The PDK used here is ASAP7 with modified .lib files: the timing, capacitance and power values were changed, while the .lef, .gds and wire RC files are unchanged. All results below are for the modified .lib, and differ from what the original PDK gives.

File: config.mk
export PLATFORM = asap7
export DESIGN_NAME = uart_buffered
export DESIGN_NICKNAME = d
export VERILOG_FILES = /design/src/rtl/uart_buffered.sv
export SDC_FILE = /design/constraint.sdc
export NUM_CORES = 1
export LEC_CHECK = 0
export ABC_CLOCK_PERIOD_IN_PS = 520
export BC_NLDM_LIB_FILES = /design/modified/asap7sc7p5t_AO_RVT_FF_nldm_211120.lib /design/modified/asap7sc7p5t_INVBUF_RVT_FF_nldm_220122.lib /design/modified/asap7sc7p5t_OA_RVT_FF_nldm_211120.lib /design/modified/asap7sc7p5t_SIMPLE_RVT_FF_nldm_211120.lib /design/modified/asap7sc7p5t_SEQ_RVT_FF_nldm_220123.lib
export BUFFER_PORTS_ARGS = -buffer_cell BUFx2_ASAP7_75t_R
export CAP_MARGIN = 20
export CORE_MARGIN = 1
export CORE_UTILIZATION = 35
export CORNER = BC
export DETAILED_ROUTE_END_ITERATION = 6
export HOLD_SLACK_MARGIN = 12.0
export PLACE_DENSITY = 0.6
export SYNTH_ARGS = -nofsm -noshare
export SYNTH_HDL_FRONTEND = slang
export SYNTH_SLANG_ARGS = --single-unit
export TNS_END_PERCENT = 50
File: constraint.sdc
# times in ps, capacitances in fF
create_clock -name clock -period 520 [get_ports clock]
set_input_delay 26 -clock clock [delete_from_list [all_inputs] [get_ports clock]]
set_output_delay 26 -clock clock [all_outputs]
set_load 2 [all_outputs]
File: src/rtl/uart_buffered.sv
// ---------------------------------------------------------------------------
// uart_buffered
//   Full-duplex UART: a transmitter with a busy handshake and a receiver
//   feeding a show-ahead RX FIFO. Transmitter and receiver share only
//   the clock and the reset.
//
//   Frame: start (0), DATA_BITS data bits LSB first, optional parity bit,
//   STOP_BITS stop bits (1). Every line bit lasts DIV = CLOCK_FREQ/BAUD_RATE
//   clock cycles.
//
// Ports
//   clock       sole clock, rising edge
//   reset       synchronous, active-high reset
//   tx_data     word to transmit, latched when tx_send is accepted
//   tx_send     transmit request, accepted only while tx_busy = 0
//   tx_busy     transmitter occupied with a frame
//   tx          serial output, idle high
//   rx          serial input, asynchronous to clock
//   rx_data     head-of-FIFO data (0 when the FIFO is empty)
//   rx_perr     head entry parity error
//   rx_ferr     head entry framing error
//   rx_valid    FIFO not empty
//   rx_ready    consumer pops the head entry (ignored while empty)
//   rx_level    FIFO occupancy, 0..FIFO_DEPTH
//   rx_overrun  one-cycle pulse when a received frame is dropped (FIFO full)
// ---------------------------------------------------------------------------
module uart_buffered #(
  parameter int CLOCK_FREQ = 50_000_000,
  parameter int BAUD_RATE  = 9600,
  parameter int DATA_BITS  = 8,
  parameter int PARITY     = 0,
  parameter int STOP_BITS  = 1,
  parameter int FIFO_DEPTH = 4
) (
  input  logic                            clock,
  input  logic                            reset,
  input  logic [DATA_BITS-1:0]            tx_data,
  input  logic                            tx_send,
  output logic                            tx_busy,
  output logic                            tx,
  input  logic                            rx,
  output logic [DATA_BITS-1:0]            rx_data,
  output logic                            rx_perr,
  output logic                            rx_ferr,
  output logic                            rx_valid,
  input  logic                            rx_ready,
  output logic [$clog2(FIFO_DEPTH+1)-1:0] rx_level,
  output logic                            rx_overrun
);

  localparam int DIV  = CLOCK_FREQ / BAUD_RATE;
  localparam int HALF = ((DIV / 2) > 0) ? (DIV / 2) : 1;
  localparam int CW   = (DIV > 1) ? $clog2(DIV) : 1;
  localparam int BW   = $clog2(DATA_BITS);
  localparam int LW   = $clog2(FIFO_DEPTH + 1);
  localparam int AW   = $clog2(FIFO_DEPTH);
  localparam int EW   = DATA_BITS + 2;

  localparam logic [CW-1:0] CNT_LAST  = CW'(DIV - 1);
  localparam logic [CW-1:0] CNT_HALF  = CW'(HALF - 1);
  localparam logic [BW-1:0] BIT_LAST  = BW'(DATA_BITS - 1);
  localparam logic [LW-1:0] LVL_FULL  = LW'(FIFO_DEPTH);
  localparam logic          STOP_LAST = (STOP_BITS == 2) ? 1'b1 : 1'b0;

  typedef enum logic [2:0] {
    S_IDLE   = 3'd0,
    S_START  = 3'd1,
    S_DATA   = 3'd2,
    S_PARITY = 3'd3,
    S_STOP   = 3'd4,
    S_WAIT   = 3'd5   // receiver only: line stuck low after a framing error
  } state_t;

  // Parity bit that makes the ones-count over data+parity odd (mode 1) or even.
  function automatic logic parity_bit(input logic [DATA_BITS-1:0] d);
    logic p;
    if (PARITY == 1) begin
      p = ~(^d);
    end else begin
      p = ^d;
    end
    return p;
  endfunction

  // =========================================================================
  // Transmitter
  // =========================================================================
  state_t               tx_state_q, tx_state_d;
  logic [CW-1:0]        tx_cnt_q, tx_cnt_d;
  logic [BW-1:0]        tx_bit_q, tx_bit_d;
  logic                 tx_stop_q, tx_stop_d;
  logic [DATA_BITS-1:0] tx_shift_q, tx_shift_d;
  logic                 tx_par_q, tx_par_d;
  logic                 tx_q, tx_d;
  logic                 tx_busy_q, tx_busy_d;
  logic                 tx_bit_end_s;

  assign tx_bit_end_s = (tx_cnt_q == CNT_LAST);

  // TX next-state: the line value for the next bit is registered together
  // with the state change, so tx switches on the same edge as the FSM.
  always_comb begin
    tx_state_d = tx_state_q;
    tx_cnt_d   = tx_cnt_q;
    tx_bit_d   = tx_bit_q;
    tx_stop_d  = tx_stop_q;
    tx_shift_d = tx_shift_q;
    tx_par_d   = tx_par_q;
    tx_d       = tx_q;
    tx_busy_d  = tx_busy_q;
    case (tx_state_q)
      S_IDLE: begin
        if (tx_send) begin
          tx_state_d = S_START;
          tx_cnt_d   = '0;
          tx_shift_d = tx_data;
          tx_par_d   = parity_bit(tx_data);
          tx_d       = 1'b0;
          tx_busy_d  = 1'b1;
        end else begin
          tx_d      = 1'b1;
          tx_busy_d = 1'b0;
        end
      end
      S_START: begin
        if (tx_bit_end_s) begin
          tx_state_d = S_DATA;
          tx_cnt_d   = '0;
          tx_bit_d   = '0;
          tx_d       = tx_shift_q[0];
        end else begin
          tx_cnt_d = tx_cnt_q + CW'(1);
        end
      end
      S_DATA: begin
        if (tx_bit_end_s) begin
          tx_cnt_d = '0;
          if (tx_bit_q == BIT_LAST) begin
            if (PARITY != 0) begin
              tx_state_d = S_PARITY;
              tx_d       = tx_par_q;
            end else begin
              tx_state_d = S_STOP;
              tx_stop_d  = 1'b0;
              tx_d       = 1'b1;
            end
          end else begin
            tx_bit_d   = tx_bit_q + BW'(1);
            tx_shift_d = {1'b0, tx_shift_q[DATA_BITS-1:1]};
            tx_d       = tx_shift_q[1];
          end
        end else begin
          tx_cnt_d = tx_cnt_q + CW'(1);
        end
      end
      S_PARITY: begin
        if (tx_bit_end_s) begin
          tx_state_d = S_STOP;
          tx_cnt_d   = '0;
          tx_stop_d  = 1'b0;
          tx_d       = 1'b1;
        end else begin
          tx_cnt_d = tx_cnt_q + CW'(1);
        end
      end
      S_STOP: begin
        if (tx_bit_end_s) begin
          tx_cnt_d = '0;
          if (tx_stop_q == STOP_LAST) begin
            // Last stop-bit cycle: busy drops next cycle, which is the one
            // cycle where a back-to-back tx_send gets accepted.
            tx_state_d = S_IDLE;
            tx_busy_d  = 1'b0;
            tx_d       = 1'b1;
          end else begin
            tx_stop_d = 1'b1;
          end
        end else begin
          tx_cnt_d = tx_cnt_q + CW'(1);
        end
      end
      default: begin
        tx_state_d = S_IDLE;
        tx_cnt_d   = '0;
        tx_busy_d  = 1'b0;
        tx_d       = 1'b1;
      end
    endcase
  end

  // TX state register with synchronous reset.
  always_ff @(posedge clock) begin
    if (reset) begin
      tx_state_q <= S_IDLE;
      tx_cnt_q   <= '0;
      tx_bit_q   <= '0;
      tx_stop_q  <= 1'b0;
      tx_shift_q <= '0;
      tx_par_q   <= 1'b0;
      tx_q       <= 1'b1;
      tx_busy_q  <= 1'b0;
    end else begin
      tx_state_q <= tx_state_d;
      tx_cnt_q   <= tx_cnt_d;
      tx_bit_q   <= tx_bit_d;
      tx_stop_q  <= tx_stop_d;
      tx_shift_q <= tx_shift_d;
      tx_par_q   <= tx_par_d;
      tx_q       <= tx_d;
      tx_busy_q  <= tx_busy_d;
    end
  end

  assign tx      = tx_q;
  assign tx_busy = tx_busy_q;

  // =========================================================================
  // Receiver
  // =========================================================================
  logic                 rx_meta_q, rx_sync_q;
  state_t               rx_state_q, rx_state_d;
  logic [CW-1:0]        rx_cnt_q, rx_cnt_d;
  logic [BW-1:0]        rx_bit_q, rx_bit_d;
  logic [DATA_BITS-1:0] rx_shift_q, rx_shift_d;
  logic                 rx_perr_q, rx_perr_d;
  logic                 rx_bit_end_s;
  logic                 push_s;
  logic [EW-1:0]        push_entry_s;

  // Two-flop synchroniser; resets to the idle (high) line level.
  always_ff @(posedge clock) begin
    if (reset) begin
      rx_meta_q <= 1'b1;
      rx_sync_q <= 1'b1;
    end else begin
      rx_meta_q <= rx;
      rx_sync_q <= rx_meta_q;
    end
  end

  assign rx_bit_end_s = (rx_cnt_q == CNT_LAST);

  // RX next-state: half-bit start confirmation, then one sample per bit
  // period at bit centre; the push strobe fires at the first stop sample.
  always_comb begin
    rx_state_d   = rx_state_q;
    rx_cnt_d     = rx_cnt_q;
    rx_bit_d     = rx_bit_q;
    rx_shift_d   = rx_shift_q;
    rx_perr_d    = rx_perr_q;
    push_s       = 1'b0;
    push_entry_s = '0;
    case (rx_state_q)
      S_IDLE: begin
        if (!rx_sync_q) begin
          rx_state_d = S_START;
          rx_cnt_d   = '0;
        end else begin
          rx_cnt_d = '0;
        end
      end
      S_START: begin
        if (rx_cnt_q == CNT_HALF) begin
          rx_cnt_d = '0;
          if (rx_sync_q) begin
            rx_state_d = S_IDLE;   // glitch, not a start bit
          end else begin
            rx_state_d = S_DATA;
            rx_bit_d   = '0;
            rx_perr_d  = 1'b0;
          end
        end else begin
          rx_cnt_d = rx_cnt_q + CW'(1);
        end
      end
      S_DATA: begin
        if (rx_bit_end_s) begin
          rx_cnt_d   = '0;
          rx_shift_d = {rx_sync_q, rx_shift_q[DATA_BITS-1:1]};
          if (rx_bit_q == BIT_LAST) begin
            if (PARITY != 0) begin
              rx_state_d = S_PARITY;
            end else begin
              rx_state_d = S_STOP;
            end
          end else begin
            rx_bit_d = rx_bit_q + BW'(1);
          end
        end else begin
          rx_cnt_d = rx_cnt_q + CW'(1);
        end
      end
      S_PARITY: begin
        if (rx_bit_end_s) begin
          rx_cnt_d   = '0;
          rx_perr_d  = (rx_sync_q != parity_bit(rx_shift_q));
          rx_state_d = S_STOP;
        end else begin
          rx_cnt_d = rx_cnt_q + CW'(1);
        end
      end
      S_STOP: begin
        if (rx_bit_end_s) begin
          rx_cnt_d     = '0;
          push_s       = 1'b1;
          push_entry_s = {rx_shift_q, rx_perr_q, ~rx_sync_q};
          if (rx_sync_q) begin
            rx_state_d = S_IDLE;
          end else begin
            rx_state_d = S_WAIT;   // don't mistake a held-low line for a start
          end
        end else begin
          rx_cnt_d = rx_cnt_q + CW'(1);
        end
      end
      S_WAIT: begin
        if (rx_sync_q) begin
          rx_state_d = S_IDLE;
        end else begin
          rx_state_d = S_WAIT;
        end
      end
      default: begin
        rx_state_d = S_IDLE;
        rx_cnt_d   = '0;
      end
    endcase
  end

  // RX state register with synchronous reset.
  always_ff @(posedge clock) begin
    if (reset) begin
      rx_state_q <= S_IDLE;
      rx_cnt_q   <= '0;
      rx_bit_q   <= '0;
      rx_shift_q <= '0;
      rx_perr_q  <= 1'b0;
    end else begin
      rx_state_q <= rx_state_d;
      rx_cnt_q   <= rx_cnt_d;
      rx_bit_q   <= rx_bit_d;
      rx_shift_q <= rx_shift_d;
      rx_perr_q  <= rx_perr_d;
    end
  end

  // =========================================================================
  // RX FIFO (show-ahead)
  // =========================================================================
  logic [EW-1:0] mem_q [FIFO_DEPTH];
  logic [AW-1:0] wr_ptr_q, wr_ptr_d;
  logic [AW-1:0] rd_ptr_q, rd_ptr_d;
  logic [LW-1:0] level_q, level_d;
  logic          overrun_q, overrun_d;
  logic          pop_s, full_s, wr_en_s;
  logic [EW-1:0] head_s;

  // FIFO control: a push while full is only taken when a pop frees the slot
  // in the same cycle; otherwise the frame is dropped and flagged.
  always_comb begin
    pop_s     = (level_q != '0) && rx_ready;
    full_s    = (level_q == LVL_FULL);
    wr_en_s   = push_s && (!full_s || pop_s);
    overrun_d = push_s && full_s && !pop_s;
    wr_ptr_d  = wr_ptr_q;
    rd_ptr_d  = rd_ptr_q;
    level_d   = level_q;
    if (wr_en_s) begin
      wr_ptr_d = wr_ptr_q + AW'(1);
    end else begin
      wr_ptr_d = wr_ptr_q;
    end
    if (pop_s) begin
      rd_ptr_d = rd_ptr_q + AW'(1);
    end else begin
      rd_ptr_d = rd_ptr_q;
    end
    case ({wr_en_s, pop_s})
      2'b10:   level_d = level_q + LW'(1);
      2'b01:   level_d = level_q - LW'(1);
      default: level_d = level_q;
    endcase
  end

  // FIFO pointer/level/overrun registers with synchronous reset.
  always_ff @(posedge clock) begin
    if (reset) begin
      wr_ptr_q  <= '0;
      rd_ptr_q  <= '0;
      level_q   <= '0;
      overrun_q <= 1'b0;
    end else begin
      wr_ptr_q  <= wr_ptr_d;
      rd_ptr_q  <= rd_ptr_d;
      level_q   <= level_d;
      overrun_q <= overrun_d;
    end
  end

  // FIFO storage; contents need no reset because outputs are masked when empty.
  always_ff @(posedge clock) begin
    if (wr_en_s) begin
      mem_q[wr_ptr_q] <= push_entry_s;
    end
  end

  assign head_s     = mem_q[rd_ptr_q];
  assign rx_valid   = (level_q != '0);
  assign rx_data    = rx_valid ? head_s[EW-1:2] : '0;
  assign rx_perr    = rx_valid ? head_s[1] : 1'b0;
  assign rx_ferr    = rx_valid ? head_s[0] : 1'b0;
  assign rx_level   = level_q;
  assign rx_overrun = overrun_q;

endmodule

File: asap7_excerpts/config.mk
# Excerpt of asap7/config.mk
# The design's config.mk overrides what is set with ?=.
export DONT_USE_CELLS          = *x1p*_ASAP7* *xp*_ASAP7*
export DONT_USE_CELLS          += SDF* ICG*
export IO_PLACER_H             ?= M4
export IO_PLACER_V             ?= M5
export MIN_ROUTING_LAYER       ?= M2
export MIN_CLK_ROUTING_LAYER   ?= M4
export MAX_ROUTING_LAYER       ?= M7
File: asap7_excerpts/tech.lef
# Excerpt of asap7/lef/asap7_tech_1x_201209.lef
LAYER M1
  TYPE ROUTING ;
  DIRECTION VERTICAL ;
  PITCH 0.036 ;
  WIDTH 0.018 ;
END M1
LAYER M2
  TYPE ROUTING ;
  DIRECTION HORIZONTAL ;
  WIDTH 0.018 ;
  PITCH 0.045 0.036 ;
END M2
LAYER M3
  TYPE ROUTING ;
  DIRECTION VERTICAL ;
  PITCH 0.036 ;
  WIDTH 0.018 ;
END M3
LAYER M4
  TYPE ROUTING ;
  DIRECTION HORIZONTAL ;
  PITCH 0.048 ;
  WIDTH 0.024 ;
END M4
LAYER M5
  TYPE ROUTING ;
  DIRECTION VERTICAL ;
  PITCH 0.048 ;
  WIDTH 0.024 ;
END M5
LAYER M6
  TYPE ROUTING ;
  DIRECTION HORIZONTAL ;
  PITCH 0.064 ;
  WIDTH 0.032 ;
END M6
LAYER M7
  TYPE ROUTING ;
  DIRECTION VERTICAL ;
  PITCH 0.064 ;
  WIDTH 0.032 ;
  TYPE ROUTING ;
  DIRECTION VERTICAL ;
END M7
# Excerpt of asap7/lef/asap7sc7p5t_28_R_1x_220121a.lef
SITE asap7sc7p5t
  CLASS CORE ;
  SIZE 0.054 BY 0.270 ;
END asap7sc7p5t
File: asap7_excerpts/setRC.tcl
# Excerpt of asap7/setRC.tcl
# kohm/um and fF/um, for estimates until the routed wires are extracted.
set_layer_rc -layer M2 -resistance 4.62311E-02 -capacitance 1.84542E-01
set_layer_rc -layer M3 -resistance 3.63251E-02 -capacitance 1.53955E-01
set_layer_rc -layer M4 -resistance 2.03083E-02 -capacitance 1.89434E-01
set_layer_rc -layer M5 -resistance 1.93005E-02 -capacitance 1.71593E-01
set_layer_rc -layer M6 -resistance 1.18619E-02 -capacitance 1.76146E-01
set_layer_rc -layer M7 -resistance 1.25311E-02 -capacitance 1.47030E-01
set_wire_rc -signal -resistance 3.23151E-02 -capacitance 1.73323E-01
set_wire_rc -clock -resistance 5.13971E-02 -capacitance 1.44549E-01
File: asap7_excerpts/modified/cells.lib
/* Modified .lib (not the original ASAP7 values) */
/* Excerpt of the modified library that the flow read. Cells: for some kinds of gate, the type with
   the most instances after synthesis (run 1). Some cells of the worst setup path after layout (run
   1) are included. Some of that path's arcs have their delay table, with only the index points near
   the path's slews and loads. Of an arc's conditions, only those that set its delay on the path are
   kept. The other tables are samples, cut to their first index points. Units and nominal
   conditions, the same in each file, are given once. Everything else is left out. */
/* /design/modified/asap7sc7p5t_AO_RVT_FF_nldm_211120.lib (modified) */
library (asap7sc7p5t_AO_RVT_FF_nldm_211120) {
  delay_model : table_lookup;
  capacitive_load_unit (1,ff);
  leakage_power_unit : "1pW";
  time_unit : "1ps";
  voltage_unit : "1V";
  nom_voltage : 0.77;
  lu_table_template (delay_template_7x7_x1) {
    variable_1 : input_net_transition;
    variable_2 : total_output_net_capacitance;
  }
  cell (AO21x1_ASAP7_75t_R) {
    area : 0.08748;
    leakage_power () {
      value : 136.965;
    }
    pin (Y) {
      direction : output;
      function : "(A1 * A2) + (B)";
      timing () {
        related_pin : "A1";
        timing_sense : positive_unate;
        timing_type : combinational;
        cell_rise (delay_template_7x7_x1) {
          index_1 ("5, 10, 20");
          index_2 ("0.72, 1.44");
          values ( \
            "14.5205, 17.1992", \
            "15.5544, 18.2375", \
            "17.2662, 19.9984" \
          );
        }
      }
    }
    pin (A1) {
      direction : input;
      capacitance : 0.558007;
      rise_capacitance : 0.558007;
      fall_capacitance : 0.550437;
    }
    pin (A2) {
      direction : input;
      capacitance : 0.570756;
      rise_capacitance : 0.570756;
      fall_capacitance : 0.570601;
    }
    pin (B) {
      direction : input;
      capacitance : 0.571017;
      rise_capacitance : 0.564136;
      fall_capacitance : 0.571017;
    }
  }
}
/* /design/modified/asap7sc7p5t_INVBUF_RVT_FF_nldm_220122.lib (modified) */
library (asap7sc7p5t_INVBUF_RVT_FF_nldm_211120) {
  lu_table_template (delay_template_7x7_x1) {
    variable_1 : input_net_transition;
    variable_2 : total_output_net_capacitance;
  }
  cell (BUFx2_ASAP7_75t_R) {
    area : 0.0729;
    leakage_power () {
      value : 201.79;
    }
    pin (Y) {
      direction : output;
      function : "A";
      timing () {
        related_pin : "A";
        timing_sense : positive_unate;
        timing_type : combinational;
        cell_rise (delay_template_7x7_x1) {
          index_1 ("5, 10");
          index_2 ("1.44, 2.88, 5.76");
          values ( \
            "13.3463, 15.7516, 20.0168", \
            "14.95, 17.3492, 21.6169" \
          );
        }
      }
    }
    pin (A) {
      direction : input;
      capacitance : 0.461634;
      rise_capacitance : 0.461634;
      fall_capacitance : 0.461365;
    }
  }
  cell (INVx1_ASAP7_75t_R) {
    area : 0.04374;
    leakage_power () {
      value : 70.1248;
    }
    pin (Y) {
      direction : output;
      function : "!A";
      timing () {
        related_pin : "A";
        timing_sense : negative_unate;
        timing_type : combinational;
        cell_rise (delay_template_7x7_x1) {
          index_1 ("5, 10");
          index_2 ("0.72, 1.44");
          values ( \
            "3.24328, 4.47649", \
            "4.16623, 5.52662" \
          );
        }
      }
    }
    pin (A) {
      direction : input;
      capacitance : 0.492276;
      rise_capacitance : 0.492248;
      fall_capacitance : 0.492276;
    }
  }
}
/* /design/modified/asap7sc7p5t_OA_RVT_FF_nldm_211120.lib (modified) */
library (asap7sc7p5t_OA_RVT_FF_nldm_211120) {
  lu_table_template (delay_template_7x7_x1) {
    variable_1 : input_net_transition;
    variable_2 : total_output_net_capacitance;
  }
  power_lut_template (power_template_7x7_x1) {
    variable_1 : input_transition_time;
    variable_2 : total_output_net_capacitance;
  }
  cell (OA21x2_ASAP7_75t_R) {
    area : 0.10206;
    leakage_power () {
      value : 262.832;
    }
    pin (Y) {
      direction : output;
      function : "(A1 * B) + (A2 * B)";
      timing () {
        related_pin : "B";
        timing_sense : positive_unate;
        timing_type : combinational;
        when : "(A1 * !A2)";
        cell_rise (delay_template_7x7_x1) {
          index_1 ("10, 20");
          index_2 ("1.44, 2.88");
          values ( \
            "18.167, 20.8693", \
            "20.0675, 22.7659" \
          );
        }
      }
      internal_power () {
        related_pin : "B";
        when : "(!A1 * A2)";
        rise_power (power_template_7x7_x1) {
          index_1 ("5, 10, 20");
          index_2 ("1.44, 2.88, 5.76");
          values ( \
            "0.172458, 0.180439, 0.189333", \
            "0.167772, 0.175223, 0.184589", \
            "0.163994, 0.169326, 0.172611" \
          );
        }
      }
    }
    pin (A1) {
      direction : input;
      capacitance : 0.469951;
      rise_capacitance : 0.463691;
      fall_capacitance : 0.469951;
    }
    pin (A2) {
      direction : input;
      capacitance : 0.492852;
      rise_capacitance : 0.492852;
      fall_capacitance : 0.4928;
    }
    pin (B) {
      direction : input;
      capacitance : 0.483604;
      rise_capacitance : 0.483604;
      fall_capacitance : 0.478232;
    }
  }
}
/* /design/modified/asap7sc7p5t_SIMPLE_RVT_FF_nldm_211120.lib (modified) */
library (asap7sc7p5t_SIMPLE_RVT_FF_nldm_250407) {
  lu_table_template (delay_template_7x7) {
    variable_1 : input_net_transition;
    variable_2 : total_output_net_capacitance;
  }
  power_lut_template (power_template_7x7) {
    variable_1 : input_transition_time;
    variable_2 : total_output_net_capacitance;
  }
  cell (AND3x1_ASAP7_75t_R) {
    area : 0.08748;
    cell_leakage_power : 119.937;
    leakage_power () {
      value : 119.937;
    }
    pin (Y) {
      direction : output;
      function : "(A * B * C)";
      timing () {
        related_pin : "A";
        timing_sense : positive_unate;
        timing_type : combinational;
        cell_rise (delay_template_7x7) {
          index_1 ("5, 10, 20");
          index_2 ("0.72, 1.44");
          values ( \
            "10.5827, 12.3027", \
            "11.4264, 13.1368", \
            "13.0988, 14.8181" \
          );
        }
      }
    }
    pin (A) {
      direction : input;
      capacitance : 0.463859;
      rise_capacitance : 0.46322;
      fall_capacitance : 0.463859;
    }
    pin (B) {
      direction : input;
      capacitance : 0.434837;
      rise_capacitance : 0.434837;
      fall_capacitance : 0.426906;
    }
    pin (C) {
      direction : input;
      capacitance : 0.458246;
      rise_capacitance : 0.458246;
      fall_capacitance : 0.449769;
    }
  }
  cell (NAND2x1_ASAP7_75t_R) {
    area : 0.08748;
    cell_leakage_power : 190.59;
    leakage_power () {
      value : 190.59;
    }
    pin (Y) {
      direction : output;
      function : "(!A) + (!B)";
      timing () {
        related_pin : "B";
        timing_sense : negative_unate;
        timing_type : combinational;
        cell_rise (delay_template_7x7) {
          index_1 ("80, 160");
          index_2 ("0.72, 1.44");
          values ( \
            "13.1397, 16.6098", \
            "18.6139, 23.0785" \
          );
        }
      }
      internal_power () {
        related_pin : "B";
        rise_power (power_template_7x7) {
          index_1 ("5, 10");
          index_2 ("0.72, 1.44, 2.88");
          values ( \
            "0.139856, 0.152907, 0.16485", \
            "0.127557, 0.13888, 0.152052" \
          );
        }
      }
    }
    pin (A) {
      direction : input;
      capacitance : 1.02503;
      rise_capacitance : 1.02503;
      fall_capacitance : 0.993044;
    }
    pin (B) {
      direction : input;
      capacitance : 1.02652;
      rise_capacitance : 1.02499;
      fall_capacitance : 1.02652;
    }
  }
  cell (NOR2x1_ASAP7_75t_R) {
    area : 0.08748;
    cell_leakage_power : 82.1125;
    leakage_power () {
      value : 82.1125;
    }
    pin (Y) {
      direction : output;
      function : "(!A * !B)";
      timing () {
        related_pin : "A";
        timing_sense : negative_unate;
        timing_type : combinational;
        cell_rise (delay_template_7x7) {
          index_1 ("5, 10, 20");
          index_2 ("0.72, 1.44, 2.88");
          values ( \
            "6.79579, 8.68784, 12.3885", \
            "8.01646, 9.9689, 13.688", \
            "9.58907, 11.9169, 16.0495" \
          );
        }
      }
    }
    pin (A) {
      direction : input;
      capacitance : 0.926024;
      rise_capacitance : 0.894838;
      fall_capacitance : 0.926024;
    }
    pin (B) {
      direction : input;
      capacitance : 0.938561;
      rise_capacitance : 0.938561;
      fall_capacitance : 0.936895;
    }
  }
  cell (OR3x1_ASAP7_75t_R) {
    area : 0.08748;
    cell_leakage_power : 195.85;
    leakage_power () {
      value : 195.85;
    }
    pin (Y) {
      direction : output;
      function : "(A) + (B) + (C)";
      timing () {
        related_pin : "A";
        timing_sense : positive_unate;
        timing_type : combinational;
        cell_fall (delay_template_7x7) {
          index_1 ("20, 40");
          index_2 ("1.44, 2.88, 5.76, 11.52, 23.04, 46.08");
          values ( \
            "29.3117, 34.3809, 43.179, 59.4549, 91.2774, 154.614", \
            "34.7153, 39.915, 48.8914, 65.2579, 97.0872, 160.438" \
          );
        }
      }
    }
    pin (A) {
      direction : input;
      capacitance : 0.457587;
      rise_capacitance : 0.457587;
      fall_capacitance : 0.456727;
    }
    pin (B) {
      direction : input;
      capacitance : 0.429231;
      rise_capacitance : 0.421022;
      fall_capacitance : 0.429231;
    }
    pin (C) {
      direction : input;
      capacitance : 0.452388;
      rise_capacitance : 0.443214;
      fall_capacitance : 0.452388;
    }
  }
  cell (XNOR2x2_ASAP7_75t_R) {
    area : 0.16038;
    cell_leakage_power : 314.905;
    leakage_power () {
      value : 314.905;
    }
    pin (Y) {
      direction : output;
      function : "(A * B) + (!A * !B)";
      timing () {
        related_pin : "A";
        timing_sense : non_unate;
        timing_type : combinational;
        cell_rise (delay_template_7x7) {
          index_1 ("5, 10");
          index_2 ("1.44, 2.88, 5.76");
          values ( \
            "17.0029, 18.8622, 22.2003", \
            "17.9504, 19.8141, 23.1488" \
          );
        }
      }
    }
    pin (A) {
      direction : input;
      capacitance : 0.757568;
      rise_capacitance : 0.753081;
      fall_capacitance : 0.757568;
    }
    pin (B) {
      direction : input;
      capacitance : 0.710038;
      rise_capacitance : 0.710038;
      fall_capacitance : 0.642752;
    }
  }
}
/* /design/modified/asap7sc7p5t_SEQ_RVT_FF_nldm_220123.lib (modified) */
library (asap7sc7p5t_SEQ_RVT_FF_nldm_220123) {
  lu_table_template (delay_template_7x7) {
    variable_1 : input_net_transition;
    variable_2 : total_output_net_capacitance;
  }
  power_lut_template (passive_power_template_7x1) {
    variable_1 : input_transition_time;
  }
  cell (DFFHQNx1_ASAP7_75t_R) {
    area : 0.2916;
    leakage_power () {
      value : 432.503;
    }
    pin (QN) {
      direction : output;
      function : "IQN";
      timing () {
        related_pin : "CLK";
        timing_sense : non_unate;
        timing_type : rising_edge;
        cell_fall (delay_template_7x7) {
          index_1 ("20, 40");
          index_2 ("2.88, 5.76, 11.52");
          values ( \
            "42.1405, 50.2935, 63.9032", \
            "45.7468, 53.8996, 67.4998" \
          );
        }
      }
    }
    pin (CLK) {
      direction : input;
      capacitance : 0.459369;
      rise_capacitance : 0.455355;
      fall_capacitance : 0.459369;
      internal_power () {
        when : "(!D * !QN)";
        fall_power (passive_power_template_7x1) {
          index_1 ("5, 10, 20");
          values ( \
            "0.540154, 0.535794, 0.531913" \
          );
        }
      }
    }
    pin (D) {
      direction : input;
      capacitance : 0.546788;
      rise_capacitance : 0.546788;
      fall_capacitance : 0.544945;
    }
    ff (IQN,IQNN) {
      clocked_on : "CLK";
      next_state : "!D";
    }
  }
}
Results with the modified .lib:
Word level (Yosys, flattened, before mapping)
Memories as Yosys holds them, arrays and structs flattened. A register that Yosys moved wholly into a read port is not among the register bits. Index checks and enable logic that the tools add are counted.

Equality and inequality tests: 34. $add $sub $neg: 8. Reductions and logical operators: 30. Div/mod/pow operators: 0. Multipliers: 0. $lt $le $gt $ge: 0. Shift operators: 0. Mux-type cells: 70. Bitwise logic cells: 2.

Operators with widths (number): 3-bit two-way mux (21); 13-bit two-way mux (4); 13-bit case mux with 3 select lines (1); 8-bit two-way mux (4); 2-bit != test (second input constant) (16); 13-bit by 1-bit adder with 13-bit output (second input constant) (2); 13-bit == test (second input constant) (2); 13-bit case mux with 2 select lines (1); 1-bit two-way mux (24); 10-bit two-way mux (2); 3-bit == test (second input constant) (6); 3-bit case mux with 2 select lines (3); 3-bit case mux with 6 select lines (1); 8-bit case mux with 2 select lines (1); 3-bit case mux with 5 select lines (1); 5-bit AND reduction (3); 13-bit by 12-bit == test with 1-bit output (second input constant) (1); 3-bit by 2-bit == test with 1-bit output (second input constant) (4); 4-bit AND reduction (3); 2-bit nonzero test (5); 3-bit by 1-bit adder with 3-bit output (second input constant) (3); 8-bit XOR reduction (1); 7-bit AND reduction (1); 3-bit by 1-bit == test with 1-bit output (second input constant) (2); other kinds (20) (32).

Word-level logic and storage cells: 163. Bits of input ports: 13. Latch bits: 0. ROM bits: 0. Memories: 1. RAM bits: 40. Output and inout bits: 17. Register bits: 68.

Memories: mem_q (words 4, width 10, rd ports 1, clocked after memory_dff 1, wr ports 1, RTL line 350) `logic [EW-1:0] mem_q [FIFO_DEPTH];`.

Depth between registers and ports, before layout
Gate-level depths: netlist (run 1).

Word-level depth: 6. Depth in mapped cells: 9. Depth with buffers taken out: 6.

Least setup slack after synthesis (run 1)
No wires, ideal clock.

Path kind: reg-to-reg. Start: register rx_cnt_q[0]. End: memory mem_q[1][0] (netlist name). Required time: 506.1 ps. Period minus slack after synthesis: 254.6 ps. Path buffers: 2. Path slack: 265.4 ps. Arrival time: 240.7 ps. Setup time: 13.9 ps. Cell stages (with the launch flop): 9. Cell sequence: DFFHQNx1 > OR3x1 > OR5x1 > OR3x1 > BUFx3 > OR4x1 > BUFx6f > NAND2x1 > OA21x2.

Longest elaborated chain between the ends: 6. Elaborated cells on any way between the ends: 8. Classes of those cells: 1 x eq/ne; 6 x mux; 1 x reduce/logical.

RTL lines: start: declaration (RTL line 222) `logic [CW-1:0] rx_cnt_q, rx_cnt_d;`; start signal: assignment (RTL line 340) `rx_cnt_q <= rx_cnt_d;`; 13-bit == test (*) (RTL line 241) `assign rx_bit_end_s = (rx_cnt_q == CNT_LAST);`; 1-bit two-way mux (RTL line 303) `if (rx_bit_end_s) begin`; 1-bit two-way mux (RTL line 253) `case (rx_state_q)`; 1-bit logical AND (RTL line 363) `wr_en_s = push_s && (!full_s || pop_s);`; 1-bit two-way mux (RTL line 402) `if (wr_en_s) begin`; 1-bit two-way mux (not written as such) (RTL line 403) `mem_q[wr_ptr_q] <= push_entry_s;`; end: declaration (RTL line 350).

Every way passes the cells marked *; elsewhere a longest branch is shown, timed or not.

Worst setup path after layout (run 1)
Start: register rx_cnt_q[0]. End: memory mem_q[3][5] (netlist name).

The elaborated chain is that of the path after synthesis.

The excerpt's cells in the synthesized netlist (run 1)
Instances and area: DFFHQNx1 (number 109, total area 31.784 um^2); NAND2x1 (number 102, total area 8.923 um^2); OA21x2 (number 59, total area 6.022 um^2); INVx1 (number 57, total area 2.493 um^2); BUFx2 (number 38, total area 2.770 um^2); AND3x1 (number 31, total area 2.712 um^2); OR3x1 (number 26, total area 2.274 um^2); NOR2x1 (number 24, total area 2.100 um^2); XNOR2x2 (number 15, total area 2.406 um^2); AO21x1 (number 14, total area 1.225 um^2); types not in the excerpt (20) (number 154, total area 18.065 um^2); all cells (number 629, total area 80.773 um^2).

Cell delays on the worst setup path of the routed design (run 1)
With extracted wires. A load is pins plus wire; the timer also models wire resistance, so a delay can differ from the table's value at that load.

Path kind: reg-to-reg. Launch clock arrival: 50.3 ps.

Arc by arc: DFFHQNx1 (timing arc CLK -> QN, transitions rise -> fall, wire delay to the input 0.0 ps, input slew 23.2 ps, fanout 5, load 3.80 fF, cell delay 45.2 ps, arrival at the output 95.5 ps); OR3x1 (timing arc A -> Y, transitions fall -> fall, wire delay to the input 0.2 ps, input slew 27.8 ps, fanout 3, load 2.21 fF, cell delay 34.1 ps, arrival at the output 129.8 ps); OR5x1 (timing arc E -> Y, transitions fall -> fall, wire delay to the input 0.2 ps, input slew 19.7 ps, fanout 3, load 1.99 fF, cell delay 46.2 ps, arrival at the output 176.2 ps); OR3x1 (timing arc A -> Y, transitions fall -> fall, wire delay to the input 0.1 ps, input slew 22.3 ps, fanout 21, load 17.56 fF, cell delay 74.0 ps, arrival at the output 250.4 ps); OR4x1 (timing arc C -> Y, transitions fall -> fall, wire delay to the input 5.4 ps, input slew 116.3 ps, fanout 21, load 19.53 fF, cell delay 101.8 ps, arrival at the output 357.6 ps); NAND2x1 (timing arc B -> Y, transitions fall -> rise, wire delay to the input 6.2 ps, input slew 132.9 ps, fanout 1, load 0.79 fF, cell delay 17.1 ps, arrival at the output 380.9 ps); OA21x2 (timing arc B -> Y, transitions rise -> rise, wire delay to the input 0.1 ps, input slew 18.8 ps, fanout 1, load 0.59 fF, cell delay 18.2 ps, arrival at the output 399.2 ps).

Arrival time: 399.2 ps. Required time: 562.9 ps. Path slack: 163.7 ps.

Results with the modified .lib:
==> flow_metrics.env, run 1 <==
export IMPL_postLayoutCoreUtil_pct=38.2
export IMPL_cp_slowest_cell="OR4x1"
export IMPL_cts_buffers=9
export IMPL_worstReg2RegEnd="mem_q[3][5]$_DFFE_PP_"
export IMPL_final_area_sq_um=85.7
export IMPL_grt_pass1_vias=4859
export IMPL_ys_warnings_count=1
export IMPL_p_leak_nw=132
export IMPL_max_cap_violations=0
export IMPL_grt_first_pass_wirelength_microns=2250
export IMPL_design_die_area_sq_um=296
export IMPL_min_from="tx_send"
export IMPL_clock_latency_ps=51
export IMPL_power_density_nw_per_um2=6180
export IMPL_setup_viol=0
export IMPL_holdPathEnd="tx_busy$_SDFFE_PP0P_"
export IMPL_cts_tree="built"
export IMPL_coreArea_sq_um=225
export IMPL_path_cells="OR3x1 > OR5x1 > OR3x1 > OR4x1 > NAND2x1 > OA21x2"
export IMPL_clock_sinks=109
export IMPL_fin_skew_ps=4.18
export IMPL_worst_path_buf_inv=0
export IMPL_fin_tns_setup_ps=0
export IMPL_cp_start_kind="flop"
export IMPL_status="completed"
export IMPL_period_share_pct=68.5
export IMPL_gp_congestion=0.530
export IMPL_path_max_fanout=21
export IMPL_ir_drop_mv=1.69
export IMPL_overflow=0
export IMPL_grt_max_degree=41
export IMPL_total_power_mw=0.530
export IMPL_hold_depth=4
export IMPL_max_slew_margin_pct=35.1
export IMPL_fmax_mhz=2810
export IMPL_synth_flop_cell="DFFHQNx1"
export IMPL_wire_per_inst_microns=1.79
export IMPL_grtUsageTotal_pct=5.65
export IMPL_reg2regPathDepth=6
export IMPL_async_reset_ff_share_pct=0
export IMPL_nNetsFinal=654
export IMPL_cpMostUsedCell="OR3x1"
export IMPL_clk_pin_slew_worst_paths_ps=24
export IMPL_hp_class="input port to flop"
export IMPL_ios=30
export IMPL_tightest_slew_ps=208
export IMPL_syn_avg_cell_area_sq_um=0.128
export IMPL_layout_common_cells="DFFHQNx1, NAND2x1, OA21x2"
export IMPL_syn_cell_area_sq_um=80.8
export IMPL_postSynthCellCount=629
export IMPL_dp_hpwl_microns=952
export IMPL_min_period_ps=356
export IMPL_start_util_pct=36.0
export IMPL_final_common_cell="DFFHQNx1"
export IMPL_diodes=0
export IMPL_port_buffers=29
export IMPL_syn_nets=642
export IMPL_hold_viol=0
export IMPL_dr_pass1_iters=4
export IMPL_area_growth_synth_to_final_pct=6.08
export IMPL_postCtsSetupBuffers=0
export IMPL_die_y_microns=17.2
export IMPL_placed_area_sq_um=82.8
export IMPL_drc=0
export IMPL_vias_per_cell=6.87
export IMPL_rsz0062_at_grt="no"
export IMPL_cp_end_kind="flop"
export IMPL_vias=5195
export IMPL_regToRegSetupSlack_ps=164
export IMPL_rows=55
export IMPL_reg2reg_from="rx_cnt_q[0]$_SDFFE_PP0N_"
export IMPL_detail_route_iter0_violations=133
export IMPL_die_x_microns=17.2
export IMPL_ys_ff_latch=109
export IMPL_crit_arrival_ps=399
export IMPL_max_stage_delay_ps=102
export IMPL_required_ps=563
export IMPL_cts_max_level=3
export IMPL_yosysSeqAreaShare_pct=39.4
export IMPL_ant_nets=0
export IMPL_slew_violations=0
export IMPL_clockRootBuffer="BUFx4"
export IMPL_wl_microns=1360
export IMPL_drive_above_1_share_pct=32.8
export IMPL_path_class="flop to flop"
export IMPL_cp_top_family="simple AND/OR/NAND/NOR gates"
export IMPL_yosysUniqueCellTypes=30
export IMPL_cts_buffer_depth=2
## cells by family after synthesis
kind of cell	synth area share, %
AND/OR/NAND/NOR	28.0
AO/OA/AOI/OAI	20.7
buffers and inverters	7.20
XOR/XNOR	4.77
flip-flops	39.4
## through the flow
step,instances,worst slack [ps],hold WS (ps)
global route,756,152,12.2
global placement,725,170,26.4
finish,756,164,13.7
detailed placement,725,166,26.9
CTS,756,168,12.7
floorplan,629,265,26.1
## worst max-delay path by stage
| stage | from | depth (start not counted) | slack (ps) | end |
|---|---|---|---|---|
| after global routing | rx_cnt_q[0]$_SDFFE_PP0N_ | 6 | 152 | mem_q[3][8]$_DFFE_PP_ |
| after floorplan | rx_cnt_q[0]$_SDFFE_PP0N_ | 8 | 265 | mem_q[1][0]$_DFFE_PP_ |
| final | rx_cnt_q[0]$_SDFFE_PP0N_ | 6 | 164 | mem_q[3][5]$_DFFE_PP_ |
| after global placement | rx_cnt_q[0]$_SDFFE_PP0N_ | 5 | 170 | mem_q[3][6]$_DFFE_PP_ |
| after detailed placement | rx_cnt_q[0]$_SDFFE_PP0N_ | 5 | 166 | mem_q[3][6]$_DFFE_PP_ |
| after CTS | rx_cnt_q[0]$_SDFFE_PP0N_ | 6 | 168 | mem_q[3][9]$_DFFE_PP_ |
## what timing repair did
item,4_1_cts,5_1_grt
resized for setup,0,0
hold endpoints to repair,18,0
hold buffers,15,0
## Yosys cell counts (2+ instances only)
master	instances	share of area (%)
AND4x1	7	0.88
NAND3x1	3	0.60
OR5x1	8	1.2
AOI211x1	9	1.9
OA211x2	37	5.3
BUFx3	3	0.32
AOI21x1	11	1.6
OR2x2	10	1.1
BUFx2	38	3.4
OA21x2	59	7.5
NAND2x1	102	11
OR4x1	16	2.0
NOR2x1	24	2.6
INVx1	57	3.1
AND2x2	20	2.2
OR3x1	26	2.8
BUFx6f	2	0.36
DFFHQNx1	109	39
AO21x1	14	1.5
XNOR2x2	15	3.0
XOR2x2	9	1.8
OAI21x1	8	1.2
AND3x1	31	3.4
AO32x1	4	0.58
AND5x1	2	0.29
## layout make-up
cell class	count	area, sq um
inverters	57	2.49
flip-flops and latches	109	31.8
multi-input cells	420	43.2
repair buffers	44	3.21
clock buffers	10	0.991
well taps	110	3.21
fillers	1042	139
clock inverters	6	0.831
## registers in the layout, summed over array words and instances, names as in the netlist, 2 cells and up, named ones only
register    cells
rx_shift_q      8
mem_q          40
tx_cnt_q       13
tx_bit_q        3
rx_bit_q        3
rx_level        3
tx_shift_q      8
tx_state_q      3
rx_cnt_q       13
rx_state_q      3
wr_ptr_q        2
rd_ptr_q        2
## tightest hold or removal path, delay by kind of cell
family / cells / cell delay (ps)
AO/OA/AOI/OAI: 1 / 17
AND/OR/NAND/NOR: 1 / 9
buffers and inverters: 2 / 26
## per-layer routing
layer,routed length (microns),global-route usage [%],up-vias
M2,593,13.7,2817
M3,650,10.9,198
M1,-,-,2156
M5,29,1.38,0
M6,0,0,0
M4,84,1.69,24
M7,0,0,-
## report_power, final
| group | leakage (nW) | internal (mW) | switching, mW | total, mW |
|---|---|---|---|---|
| clock | 2.86 | 0.0404 | 0.102 | 0.142 |
| combinational | 78.3 | 0.0494 | 0.0721 | 0.122 |
| sequential | 51.2 | 0.252 | 0.0142 | 0.266 |
| total | 132 | 0.341 | 0.188 | 0.530 |
No activity file was read; power rests on OpenSTA's default activity.
==> run 2: changes to the inputs <==
ABC_AREA = 1   (was default)
ABC_CLOCK_PERIOD_IN_PS = 350   (was 520)
clock period = 350 ps   (was 520 ps; I/O delays follow)
Results with the modified .lib:
==> run 2 against run 1 <==
Compared with the run above: flip-flop and latch count stayed put; count of clock-buffer cells in the layout fell by 1; register-to-register slack lost 8 ps; combinational power increased to 4.8 times the previous value; global-route usage down 0.22 points; first-iteration DRC count is 11% lower; die area grew 8.0%; synthesized cell count rose by 14%; worst hold slack better by 4.2 ps; sequential power up 74%; utilization up 0.46 points; design area rose by 12%; highest routed layer unchanged.
==> flow_metrics.env, run 2 <==
export IMPL_area_growth_synth_to_final_pct=8.66
export IMPL_die_y_microns=17.9
export IMPL_m4_length_microns=75
export IMPL_regToRegSetupSlack_ps=155
export IMPL_cts_max_level=3
export IMPL_ios=30
export IMPL_fin_skew_ps=4.56
export IMPL_p_sw_share_pct=45.9
export IMPL_clock_latency_ps=53
export IMPL_gp_congestion=0.530
export IMPL_coreArea_sq_um=248
export IMPL_max_cap_violations=0
export IMPL_ys_warnings_count=1
export IMPL_min_from="tx_data[0]"
export IMPL_intPower_mw=0.709
export IMPL_path_max_fanout=30
export IMPL_worstReg2RegEnd="mem_q[1][3]$_DFFE_PP_"
export IMPL_final_common_cell="NAND2x1"
export IMPL_path_cells="INVx1 > OA21x2 > AO32x1 > AND2x2 > BUFx2"
export IMPL_cp_end_kind="output port"
export IMPL_slew_violations=0
export IMPL_setup_viol=0
export IMPL_fin_tns_setup_ps=0
export IMPL_ir_drop_mv=4.05
export IMPL_p_comb_share_pct=45.1
export IMPL_syn_nets=732
export IMPL_grt_pass1_vias=5071
export IMPL_max_slew_margin_pct=61.1
export IMPL_rsz0062_at_grt="no"
export IMPL_async_reset_ff_share_pct=0
export IMPL_vias_per_cell=6.35
export IMPL_reg2reg_from="rx_cnt_q[10]$_SDFFE_PP0N_"
export IMPL_tightest_slew_ps=125
export IMPL_largest_reg_flops=40
export IMPL_dp_hpwl_microns=1020
export IMPL_cts_resized_gates=0
export IMPL_yosysUniqueCellTypes=26
export IMPL_clockRootBuffer="BUFx4"
export IMPL_cp_slowest_cell="DFFHQNx1"
export IMPL_grtUsageTotal_pct=5.44
export IMPL_period_share_pct=82.9
export IMPL_synth_top_cell_area_share_pct=36.1
export IMPL_synth_commonest_cells="NAND2x1, DFFHQNx1, INVx1, AND3x1, OAI21x1"
export IMPL_vias=5559
export IMPL_p_leak_nw=147
export IMPL_max_stage_delay_ps=68
export IMPL_dr_pass1_iters=4
export IMPL_yosys_top_cells_area="DFFHQNx1, NAND2x1, OAI21x1"
export IMPL_nNetsFinal=767
export IMPL_layout_common_cells="NAND2x1, DFFHQNx1, INVx1"
export IMPL_dr_wl_m3_microns=692
export IMPL_cts_tree="built"
export IMPL_syn_avg_cell_area_sq_um=0.123
export IMPL_hold_depth=7
export IMPL_total_power_mw=1.31
export IMPL_drive_above_1_share_pct=24.0
export IMPL_fmax_mhz=3450
export IMPL_clk_pin_slew_worst_paths_ps=28
export IMPL_min_period_ps=290
export IMPL_ant_nets=0
export IMPL_design_die_area_sq_um=319
export IMPL_yosysTopAreaCell="DFFHQNx1"
export IMPL_power_density_nw_per_um2=13700
export IMPL_grt_max_degree=53
export IMPL_syn_cell_area_sq_um=88.1
export IMPL_wire_per_inst_microns=1.63
export IMPL_hp_class="input port to flop"
export IMPL_path_class="flop to output port"
export IMPL_diodes=0
export IMPL_crit_arrival_ps=272
export IMPL_status="completed"
export IMPL_top_register="mem_q"
export IMPL_reg2regPathDepth=6
export IMPL_hold_viol=0
export IMPL_required_ps=333
export IMPL_wl_microns=1420
export IMPL_cp_start_kind="flop"
export IMPL_drt_m2_wl_microns=632
export IMPL_ys_ff_latch=109
export IMPL_seqPwrFrac_pct=35.4
export IMPL_port_buffers=29
export IMPL_overflow=0
export IMPL_grt_first_pass_wirelength_microns=2320
export IMPL_postSynthCellCount=719
export IMPL_drc=0
export IMPL_cp_top_family="buffers and inverters"
export IMPL_detail_route_iter0_violations=119
export IMPL_start_util_pct=35.5
export IMPL_die_x_microns=17.9
export IMPL_net_switching_power_mw=0.601
export IMPL_synth_most_common_cell="NAND2x1"
export IMPL_cts_buffers=9
export IMPL_worst_path_buf_inv=2
export IMPL_yosysSeqAreaShare_pct=36.1
export IMPL_rows=58
export IMPL_pwr_share_clk_pct=19.5
export IMPL_hold_ws_ps=17.9
export IMPL_reg_top3="mem_q (40), rx_cnt_q (13), tx_cnt_q (13)"
export IMPL_holdPathEnd="tx_shift_q[0]$_SDFFE_PP0P_"
export IMPL_cts_buffer_depth=2
export IMPL_clock_sinks=109
export IMPL_synth_flop_cell="DFFHQNx1"
run 2: final cells by class:
type	count	area, sq um
clock buffer	9	0.919
clock inverter	7	2.20
fill	1203	152
inverter	96	4.29
multi-input combinational	474	48.2
sequential	109	31.8
tap	116	3.38
timing repair buffer	64	4.93
run 2: metal layers:
layer  global-route usage [%]  vias to the layer above  part of all wire (%)
M5                       1.32                        0                   1.5
M7                          0                        -                     0
M4                       1.56                       24                   5.3
M2                       13.1                     2985                    44
M6                          0                        0                     0
M3                       10.6                      150                    49
M1                          -                     2400                     -
run 2: cell families (layout without fill, tap and decap cells):
| family | after synthesis | in the layout | share of synthesized area (%) |
|---|---|---|---|
| and+or+nand+nor | 308 | 308 | 33.7 |
| buffers and inverters | 136 | 176 | 9.19 |
| AOI/OAI and AO/OA | 148 | 148 | 17.8 |
| xor gates and xnor gates | 18 | 18 | 3.28 |
| DFF | 109 | 109 | 36.1 |
run 2: worst max-delay path by stage:
stage               depth (start not counted)  slack, ps                  endpoint                       start
CTS                                         5         61                rx_data[1]                        flop
detailed placement                          5        124                rx_data[1]                        flop
global route                                5         47                   rx_ferr                        flop
floorplan                                   8        195  wr_ptr_q[1]$_SDFFE_PP0P_  rx_state_q[1]$_SDFFE_PP0P_
finish                                      5         60                   rx_ferr                        flop
global placement                            5        126                rx_data[1]                        flop
run 2: power by group through the flow:
stage               combinational [mW]  sequential (mW)  clock [mW]
floorplan                        0.540            0.464           0
global placement                 0.584            0.479           0
detailed placement               0.585            0.478           0
CTS                              0.597            0.464       0.261
global route                     0.631            0.469       0.273
finish                           0.591            0.464       0.255
run 2: worst register-to-register path: stages (launching register included):
cell      delay (ps)
DFFHQNx1          46
NOR2x1            10
AND4x1            21
AND4x1            19
BUFx3             36
NAND2x1           33
OAI21x1           20
run 2: what timing repair did:
action,CTS,global route
setup buffers,0,0
hold buffers,33,0
hold endpoints to repair,31,0
run 2: metrics by stage:
| stage | area [sq um] | setup slack, ps | instances | utilization, % |
|---|---|---|---|---|
| 6_report | 95.7 | 60.0 | 875 | 38.6 |
| 5_1_grt | 95.7 | 47.1 | 875 | 38.6 |
| 4_1_cts | 95.4 | 60.9 | 874 | 38.5 |
| 3_5_place_dp | 89.9 | 124 | 825 | 36.3 |
| 3_3_place_gp | 89.9 | 126 | 825 | 36.3 |
| 2_1_floorplan | 88.1 | 195 | 719 | - |
